<file path="src/rtl/pc_pkg.sv">
// -----------------------------------------------------------------------------
// pc_pkg
// Shared types for the program-counter fetch sequencer.
//   PC_W        : program counter / branch offset width
//   pc_state_e  : sequencer states
//   pc_ctrl_t   : 19-bit PC control word {inc, add, sub, offset}, in the bit
//                 order the PC register consumes it
// -----------------------------------------------------------------------------
package pc_pkg;

   localparam int PC_W = 16;

   typedef enum logic [2:0] {
      IDLE    = 3'd0,
      FETCH   = 3'd1,
      ADVANCE = 3'd2,
      HALTED  = 3'd3,
      ERROR   = 3'd4
   } pc_state_e;

   typedef struct packed {
      logic            inc;
      logic            add;
      logic            sub;
      logic [PC_W-1:0] offset;
   } pc_ctrl_t;

endpackage

</file>
<file path="src/rtl/br_slot.sv">
// -----------------------------------------------------------------------------
// br_slot
// Single-entry capture register for branch requests from decode.
// Ports:
//   clk, reset        : clock, asynchronous active-low reset
//   enable            : slot may accept a request this cycle
//   clr               : drop the held request (it has been consumed)
//   br_valid/br_ready : valid/ready handshake with decode
//   br_neg, br_offset : request payload (direction, magnitude)
//   full, neg, off    : held request state
// -----------------------------------------------------------------------------
module br_slot
   import pc_pkg::*;
(
   input  logic            clk,
   input  logic            reset,
   input  logic            enable,
   input  logic            clr,
   input  logic            br_valid,
   input  logic            br_neg,
   input  logic [PC_W-1:0] br_offset,
   output logic            br_ready,
   output logic            full,
   output logic            neg,
   output logic [PC_W-1:0] off
);

   logic            full_q, full_d;
   logic            neg_q,  neg_d;
   logic [PC_W-1:0] off_q,  off_d;
   logic            push;

   assign br_ready = enable && !full_q;
   assign push     = br_valid && br_ready;

   // Capture needs an empty slot and clear needs a full one, so the two never
   // collide; a request accepted while an update consumes nothing waits for
   // the next update.
   always_comb begin
      // NOTE: every _d gets its default before any branch so no path infers a latch.
      full_d = full_q;
      neg_d  = neg_q;
      off_d  = off_q;
      if (push) begin
         full_d = 1'b1;
         neg_d  = br_neg;
         off_d  = br_offset;
      end else if (clr) begin
         full_d = 1'b0;
      end
   end

   always_ff @(posedge clk or negedge reset) begin
      // NOTE: state uses non-blocking assignments; the payload is reset too so
      // nothing stale can ever reach the offset output.
      if (!reset) begin
         full_q <= 1'b0;
         neg_q  <= 1'b0;
         off_q  <= '0;
      end else begin
         full_q <= full_d;
         neg_q  <= neg_d;
         off_q  <= off_d;
      end
   end

   assign full = full_q;
   assign neg  = neg_q;
   assign off  = off_q;

endmodule

</file>
<file path="src/rtl/pc_seq_ctrl.sv">
// -----------------------------------------------------------------------------
// pc_seq_ctrl
// Fetch sequencer: requests an instruction, then issues exactly one PC update
// (or none, for a zero-offset branch) per fetched instruction.
// The update decision is made in the ADVANCE cycle (stall, halt and the branch
// slot sampled there) and the one-hot control word is registered, so the
// inc/add/sub pulse is visible during the following cycle and the PC moves on
// the edge that ends it.
// Ports:
//   clk, reset          : clock, asynchronous active-low reset
//   start, halt, stall  : run control levels
//   imem_req, imem_ack  : instruction memory handshake
//   br_valid, br_ready  : branch request handshake; br_neg, br_offset payload
//   inc, add, sub       : one-hot PC update controls (registered)
//   offset              : branch offset while add/sub is high, else 0
//   busy                : in FETCH or ADVANCE
//   err                 : fetch timeout (sticky until reset)
//   fetch_cnt           : completed fetches, saturating
// -----------------------------------------------------------------------------
module pc_seq_ctrl
   import pc_pkg::*;
#(
   parameter int TIMEOUT = 8,
   parameter int CNT_W   = 16
) (
   input  logic             clk,
   input  logic             reset,
   input  logic             start,
   input  logic             halt,
   input  logic             stall,
   output logic             imem_req,
   input  logic             imem_ack,
   input  logic             br_valid,
   input  logic             br_neg,
   input  logic [PC_W-1:0]  br_offset,
   output logic             br_ready,
   output logic             inc,
   output logic             add,
   output logic             sub,
   output logic [PC_W-1:0]  offset,
   output logic             busy,
   output logic             err,
   output logic [CNT_W-1:0] fetch_cnt
);

   localparam int               TMO_W    = $clog2(TIMEOUT + 1);
   localparam logic [TMO_W-1:0] TMO_LAST = TMO_W'(TIMEOUT - 1);

   pc_state_e        state_q, state_d;
   pc_ctrl_t         ctrl_q,  ctrl_d;
   logic [TMO_W-1:0] tmo_q,   tmo_d;
   logic [CNT_W-1:0] cnt_q,   cnt_d;

   logic             slot_clr;
   logic             slot_full;
   logic             slot_neg;
   logic [PC_W-1:0]  slot_off;

   assign busy     = (state_q == FETCH) || (state_q == ADVANCE);
   assign imem_req = (state_q == FETCH);
   assign err      = (state_q == ERROR);

   br_slot u_br_slot (
      .clk       (clk),
      .reset     (reset),
      .enable    (busy),
      .clr       (slot_clr),
      .br_valid  (br_valid),
      .br_neg    (br_neg),
      .br_offset (br_offset),
      .br_ready  (br_ready),
      .full      (slot_full),
      .neg       (slot_neg),
      .off       (slot_off)
   );

   always_comb begin
      state_d  = state_q;
      ctrl_d   = '0;
      tmo_d    = '0;
      cnt_d    = cnt_q;
      slot_clr = 1'b0;

      case (state_q)
         IDLE: begin
            if (start && !halt) state_d = FETCH;
         end

         FETCH: begin
            // An ack on the last allowed cycle still counts as a fetch.
            if (imem_ack) begin
               state_d = ADVANCE;
               if (cnt_q != {CNT_W{1'b1}}) cnt_d = cnt_q + CNT_W'(1);
            end else if (tmo_q == TMO_LAST) begin
               state_d = ERROR;
            end else begin
               tmo_d = tmo_q + TMO_W'(1);
            end
         end

         ADVANCE: begin
            if (!stall) begin
               if (slot_full) begin
                  slot_clr = 1'b1;
                  // A zero-magnitude branch is a self-loop: consume it, move nothing.
                  if (slot_off != '0) begin
                     ctrl_d.add    = !slot_neg;
                     ctrl_d.sub    = slot_neg;
                     ctrl_d.offset = slot_off;
                  end
               end else begin
                  ctrl_d.inc = 1'b1;
               end
               state_d = halt ? HALTED : FETCH;
            end
         end

         HALTED: begin
            if (start && !halt) state_d = FETCH;
         end

         ERROR: begin
            state_d = ERROR;
         end

         default: begin
            state_d = IDLE;
         end
      endcase
   end

   always_ff @(posedge clk or negedge reset) begin
      if (!reset) begin
         state_q <= IDLE;
         ctrl_q  <= '0;
         tmo_q   <= '0;
         cnt_q   <= '0;
      end else begin
         state_q <= state_d;
         ctrl_q  <= ctrl_d;
         tmo_q   <= tmo_d;
         cnt_q   <= cnt_d;
      end
   end

   assign inc       = ctrl_q.inc;
   assign add       = ctrl_q.add;
   assign sub       = ctrl_q.sub;
   assign offset    = ctrl_q.offset;
   assign fetch_cnt = cnt_q;

endmodule

</file>
<file path="config.mk">
export PLATFORM = ihp-sg13g2
export DESIGN_NAME = pc_seq_ctrl
export DESIGN_NICKNAME = d
export VERILOG_FILES = /design/src/rtl/pc_pkg.sv /design/src/rtl/br_slot.sv /design/src/rtl/pc_seq_ctrl.sv
export SDC_FILE = /design/constraint.sdc
export NUM_CORES = 1
export LEC_CHECK = 0
export BUFFER_PORTS_ARGS = -buffer_cell sg13g2_buf_2
export CORE_MARGIN = 30
export CORE_UTILIZATION = 50
export DETAILED_ROUTE_END_ITERATION = 8
export PLACE_DENSITY = 0.84
export RECOVER_POWER = 50
export SLEW_MARGIN = 30
export SYNTH_ARGS = -nofsm -noshare
export SYNTH_HDL_FRONTEND = slang
export SYNTH_SLANG_ARGS = --single-unit
export TNS_END_PERCENT = 1
</file>
<file path="constraint.sdc">
create_clock -name clk -period 1.7 [get_ports clk]
set_input_delay 0.425 -clock clk [delete_from_list [all_inputs] [get_ports clk]]
set_output_delay 0.425 -clock clk [all_outputs]
set_load 0.02 [all_outputs]
</file>
==> summary.txt, run 1 <==
Die
  • Die area: 25000 um2
  • Well-Tap Cells: 0
  • Initial Utilization: 0.522
  • IO Count: 63
  • Die Span Y: 158 um
  • # rows: 25
  • Chip width: 158 um
  • Core ar.: 9210 um2

Setup path
  • Worst Setup SP: state_q[1]
  • Worst setup SP type: flop
  • WS Path Type: flop to output pin
  • WP data required: 1.27 ns
  • CP Capture Type: output pin
  • Reg2reg setup slack: 0.41 ns
  • Crit path arrival time: 1.07 ns
  • Start of the worst register-to-register path: state_q[0]
  • Crit Path Max Fanout: 7

Detailed routing
  • Metal3 routed WL: 3.59 mm
  • Metal4 WL: 126 um
  • Vias post-DR: 1796
  • Metal2 wire length: 4.98 mm
  • Vias per std cell: 5.72
  • Post-DRT Antenna Nets: 0
  • Avg WL per Cell: 27.7 um
  • Detailed-router iteration count before antenna repair: 4
  • DR DRC count: 0
  • First-iteration detailed-routing DRC count: 119
  • Routed WL: 8.70 mm

Global routing
  • GR Util Metal4: 0
  • Initial antenna violation count: 0
  • Most Used Layer, Global Route: Metal2
  • Metal2 usage: 0.130
  • GR Util All Layers: 0.0491
  • Global-route wire length before repair: 12.9 mm
  • Pin count of the biggest net entering global routing: 17
  • GR Util Metal3: 0.0731
  • Grt ovf: 0
  • Vias in the first global route: 1846

STA
  • Worst-margin pin slew: 0.293 ns
  • Final min period: 1.50 ns
  • Final period util: 0.882
  • Setup TNS: 0 ns
  • RSZ-0062 raised after global routing: false
  • Setup Skew: 0.00264 ns
  • Achievable clock frequency: 667 MHz
  • Pins Over Slew Limit: 0
  • Max-fanout violation count: 1
  • Min Hold Slack: 0.274 ns
  • Setup WS post-layout: 0.201 ns
  • Final hold vios: 0
  • Rel. slew slack: 0.883
  • Finish-stage setup viols: 0

Status
  • Violated checks: fanout limit
  • Status: finished, violations left

Placed design
  • Port Buffers: 62
  • Placed cell area: 5290 um2
  • HPWL after detailed placement: 7.09 mm
  • DP Worst Slack: 0.325 ns
  • GP Congestion: 0.519

Clock network
  • Clock buffer depth: 2
  • Clock sinks: 60
  • Clk Latency, worst-skew pair: 0.33 ns
  • CTS tree: built
  • Worst-path clk slew: 0.03 ns
  • H-tree depth: 4
  • Num CTS Buffers: 17
  • PostCTS Resize Cnt: 0
  • Post-CTS Setup Repair Bufs: 0
  • CTS Hold Buffers Added: 0
  • Root Buffer: buf_4

Hold path
  • Hold Path Class: flop to flop
  • Min-delay src: u_br_slot.neg

Power and ir drop
  • P per Cell Area: 792 nW/um2
  • Maximum vdd drop: 7.69 mV
  • Leak Pwr: 256 nW

Finish
  • Final net count: 336
  • Fraction of layout cells with a size suffix above 1: 0.255
  • Cell area after layout: 5670 um2
  • Antenna cells: 0
  • Area grow syn2layout: 18.0%

Synth
  • Yosys cell types: 30
  • Area leader, netlist: dfrbpq_1
  • Post-synthesis cell count: 218
  • Top cells by count, synth: 60 x dfrbpq_1, 22 x and2_1, 16 x nor2_1
  • Synthesized flop and latch total: 60
  • Top-area cell type share of the netlist area: 0.611
  • Syn avg cell area: 22.1 um2
  • Syn nets: 242
  • Yosys synthesis warning count: 1
  • Post-synthesis mux area share: 0.0781
  • Post-synthesis xor/xnor area fraction: 0.0272
  • Post-synthesis compound-gate area fraction: 0.0313
  • Largest family of logic cells by synthesized area: simple AND/OR/NAND/NOR gates
  • Dominant synthesized flop cell: dfrbpq_1
  • Post-synthesis simple-gate area fraction: 0.194
  • Most common cell in the netlist: dfrbpq_1
  • Register area share after synthesis: 0.611
  • Netlist Area Pre-Place: 4810 um2
  • Synth area leaders: dfrbpq_1 61%, mux2_1 4.9%, and2_1 4.2%, mux2_2 2.9%, buf_16 2.8%

Run
  • Max Cap Viol: 0
==> routing by layer <==
metal	share of wire	vias to the layer above
Metal1	-	999
Metal2	0.57	766
Metal3	0.41	31
Metal4	0.014	0
Metal5	0	-
==> layout by cell type, fill, tap and decap left out, types with 6 or more instances in the layout <==
master,n
a21oi_1,11
and2_1,22
buf_1,33
buf_2,51
buf_8,16
dfrbpq_1,60
inv_1,10
mux2_1,13
mux2_2,7
nand2_1,12
nand3_1,8
nand4_1,7
nor2_1,16
nor3_1,8
nor4_1,7
xnor2_1,6
==> power by group <==
part,switching [mW],internal [mW]
logic,0.410,0.400
clock network,0.375,0.714
registers,0.175,2.42
==> area by class of cell <==
type / count / area (um2)
Clock inverter: 4 / 21.8
Clock buffer: 17 / 392
Sequential cell: 60 / 2940
Inverter: 6 / 32.7
Timing Repair Buffer: 84 / 702
Fill cell: 467 / 3540
Multi-Input combinational cell: 143 / 1580
==> metrics by stage <==
step                std cells  utilization  power (mW)
floorplan                 218            -        3.28
global placement          293        0.574        3.42
detailed placement        293        0.574        3.45
CTS                       314        0.619        4.55
global route              314        0.616        4.67
finish                    314        0.616        4.49
==> worst paths after layout <==
| path | end | cells past startpoint |
|---|---|---|
| min | add | 1 |
| max in group asynchronous | u_br_slot.off[2] | 3 |
| max | err | 4 |
| min reg2reg | add | 1 |
| min in group asynchronous | fetch_cnt[11] | 1 |
| max reg2reg | fetch_cnt[14] | 6 |
==> worst max-delay path, stage by stage (launching register included) <==
cell      delay (ns)
dfrbpq_1        0.21
buf_1           0.15
nor2_1          0.14
and2_1          0.13
buf_2           0.11
==> flip-flops by register name, summed over array words and instances, names as in the netlist <==
| register | count |
|---|---|
| add | 1 |
| state_q | 3 |
| u_br_slot.off | 16 |
| inc | 1 |
| sub | 1 |
| u_br_slot.neg | 1 |
| u_br_slot.full | 1 |
| tmo_q | 4 |
| offset | 16 |
| fetch_cnt | 16 |
==> logic make-up (layout without fill, tap and decap cells) <==
| logic type | after synthesis | after routing |
|---|---|---|
| AO/OA/AOI/OAI | 16 | 16 |
| XOR/XNOR | 9 | 9 |
| buffers and inverters | 15 | 111 |
| flip-flops | 60 | 60 |
| multiplexers | 20 | 20 |
| AND/OR/NAND/NOR | 98 | 98 |
Note: power is estimated with default switching activity, not from simulation.
==> inputs of run 2 (changes only) <==
--- a/config.mk
+++ b/config.mk
@@ -9,10 +9,11 @@
 export CORE_MARGIN = 30
 export CORE_UTILIZATION = 50
 export DETAILED_ROUTE_END_ITERATION = 8
-export PLACE_DENSITY = 0.84
+export PLACE_DENSITY = 0.85
 export RECOVER_POWER = 50
 export SLEW_MARGIN = 30
 export SYNTH_ARGS = -nofsm -noshare
 export SYNTH_HDL_FRONTEND = slang
+export SYNTH_HIERARCHICAL = 1
 export SYNTH_SLANG_ARGS = --single-unit
 export TNS_END_PERCENT = 1
==> summary.txt, run 2 <==
Setup path
  • CP top delay family: simple AND/OR/NAND/NOR gates
  • CP Capture Type: output pin
  • Critical path cell sequence: nand2b_1, a21oi_1, nor2b_1, buf_2
  • CP bufs+invs: 1 (-1)
  • Start of the worst register-to-register path: state_q[1]
  • Reg2reg setup slack: 0.39 ns (-0.02 ns)
  • CP max stage delay: 0.22 ns (about the same)
  • Worst setup SP type: flop
  • CP max stage cell: dfrbpq_1
  • Crit Path Max Fanout: 7 (unchanged)
  • Reg2Reg Depth: 4 (-2)
  • Critical R2R Capture: offset[15]
  • Worst Setup SP: state_q[1]
  • WP data required: 1.27 ns (about the same)
  • Crit path arrival time: 1.09 ns (+0.02 ns)
  • WS Path Type: flop to output pin

Global routing
  • Initial antenna violation count: 0 (unchanged)
  • Vias in the first global route: 1780 (-3.6%)
  • GR Util Metal4: 0.000951 (+0.000951)
  • Metal2 usage: 0.132 (+0.00213)
  • Pin count of the biggest net entering global routing: 17 (unchanged)
  • Grt ovf: 0 (unchanged)
  • Global-route wire length before repair: 12.3 mm (-4.3%)
  • GR Util Metal3: 0.0663 (-0.00683)
  • GR Util All Layers: 0.0479 (-0.00122)
  • Most Used Layer, Global Route: Metal2

Synth
  • Synthesized flop and latch total: 60 (unchanged)
  • Yosys cell types: 27 (-10%)
  • Most common cell in the netlist: dfrbpq_1
  • Post-synthesis cell count: 206 (-5.5%)
  • Top cells by count, synth: 60 x dfrbpq_1, 23 x mux2_1, 20 x and2_1
  • Dominant synthesized flop cell: dfrbpq_1
  • Area leader, netlist: dfrbpq_1
  • Syn avg cell area: 22.0 um2 (-0.40%)
  • Top-area cell type share of the netlist area: 0.650 (+0.0382)
  • Register area share after synthesis: 0.650 (+0.0382)
  • Syn nets: 230 (-5.0%)
  • Synth area leaders: dfrbpq_1 65%, mux2_1 9.2%, and2_1 4.0%, a21oi_1 2.0%, nand3_1 1.8%
  • Netlist Area Pre-Place: 4530 um2 (-5.9%)
  • Yosys synthesis warning count: 4 (+3)

Hold path
  • Min-delay src: u_br_slot/neg
  • Hold Crit Endpoint: add
  • Hold Path Class: flop to flop
  • Hold depth: 1 (unchanged)

Clock network
  • Post-CTS Setup Repair Bufs: 0 (unchanged)
  • Worst-path clk slew: 0.03 ns (about the same)
  • Clk Latency, worst-skew pair: 0.32 ns (about the same)
  • CTS tree: built
  • H-tree depth: 4 (unchanged)
  • CTS Hold Buffers Added: 0 (unchanged)
  • Num CTS Buffers: 17 (unchanged)
  • Clock sinks: 60 (unchanged)
  • Clock buffer depth: 2 (unchanged)
  • PostCTS Resize Cnt: 0 (unchanged)
  • Root Buffer: buf_4

Placed design
  • DP Worst Slack: 0.349 ns (+0.0244 ns)
  • Port Buffers: 62 (unchanged)
  • HPWL after detailed placement: 6.57 mm (-7.3%)
  • GP Congestion: 0.509 (-2.0%)
  • Placed cell area: 5140 um2 (-2.7%)
  • Number of instances in the placed design: 280 (-4.4%)

Power and ir drop
  • Leak Pwr: 250 nW (-2.4%)
  • Maximum vdd drop: 8.16 mV (+6.2%)
  • Total power: 4.41 mW (-1.7%)
  • P per Cell Area: 799 nW/um2 (+0.83%)

STA
  • Setup WS post-layout: 0.189 ns (-0.0121 ns)
  • Max-fanout violation count: 1 (unchanged)
  • Setup Skew: 0.00484 ns (+0.00220 ns)
  • Min Hold Slack: 0.263 ns (-0.0108 ns)
  • Finish-stage setup viols: 0 (unchanged)
  • Setup TNS: 0 ns (unchanged)
  • Rel. slew slack: 0.773 (-0.110)
  • Final period util: 0.889 (+0.00712)
  • Final hold vios: 0 (unchanged)
  • Final min period: 1.51 ns (+0.0121 ns)
  • Achievable clock frequency: 662 MHz (-0.80%)
  • RSZ-0062 raised after global routing: false
  • Pins Over Slew Limit: 0 (unchanged)
  • Worst-margin pin slew: 0.569 ns (+0.276 ns)

Detailed routing
  • Vias post-DR: 1727 (-3.8%)
  • First-iteration detailed-routing DRC count: 130 (+9.2%)
  • Routed WL: 8.20 mm (-5.8%)
  • Post-DRT Antenna Nets: 0 (unchanged)
  • Detailed-router iteration count before antenna repair: 4 (unchanged)
  • DR DRC count: 0 (unchanged)
  • Vias per std cell: 5.74 (+0.31%)
  • Avg WL per Cell: 27.2 um (-1.7%)

Die
  • Die Span Y: 155 um (-1.9%)
  • Well-Tap Cells: 0 (unchanged)
  • Initial Utilization: 0.506 (-0.0158)
  • Chip width: 155 um (-1.9%)
  • IO Count: 63 (unchanged)
  • Core ar.: 8940 um2 (-3.0%)
  • Die area: 24100 um2 (-3.7%)
  • # rows: 25 (unchanged)

Finish
  • Most frequent cells in the layout: 60 x dfrbpq_1, 53 x buf_2, 25 x buf_1
  • Final net count: 323 (-3.9%)
  • Area grow syn2layout: 22.2%
  • Antenna cells: 0 (unchanged)
  • Most common cell after layout, fill and taps aside: dfrbpq_1
  • Fraction of layout cells with a size suffix above 1: 0.239 (-0.0156)
  • Finished Layout Cells: 301 (-4.1%)
  • Final Util: 0.619 (+0.00272)
  • Cell area after layout: 5530 um2 (-2.5%)

Status
  • Violated checks: fanout limit
  • Status: finished, violations left

Run
  • Max Cap Viol: 0 (unchanged)
run 2: power by group:
group / internal, mW / switching (mW)
combinational: 0.360 / 0.360
clock: 0.713 / 0.382
sequential: 2.42 / 0.183
total: 3.49 / 0.925
run 2: worst max-delay path by stage:
stage               slack, ns            end  cells after the start
finish                   0.19       br_ready                      4
global route             0.09       br_ready                      4
global placement         0.39  fetch_cnt[14]                      5
CTS                      0.18       br_ready                      4
floorplan                0.48       br_ready                      3
detailed placement       0.35  fetch_cnt[14]                      5
run 2: layout make-up:
cell class / count / area, um2
clock inverter: 4 / 21.8
multi-input combinational: 130 / 1450
timing repair buffer: 78 / 662
clock buffer: 17 / 392
fill: 441 / 3410
sequential: 60 / 2940
inverter: 12 / 65.3
run 2: logic make-up after synthesis:
kind of cell / count (synthesis) / share of synthesized area
DFF: 60 / 0.650
and+or+nand+nor: 82 / 0.172
AOI/OAI and AO/OA: 20 / 0.0425
buffers and inverters: 16 / 0.0281
muxes: 23 / 0.0922
xor gates and xnor gates: 5 / 0.0160
run 2: worst reg2reg max path, stage delays in order (launching register included):
cell      delay (ns)
dfrbpq_1        0.24
nand2b_1        0.12
nor4_1          0.46
buf_1           0.25
and2_1          0.12
run 2: layer usage:
layer,share of wire,wire [um]
Metal5,0,0
Metal4,0.024,193
Metal3,0.38,3100
Metal2,0.60,4900
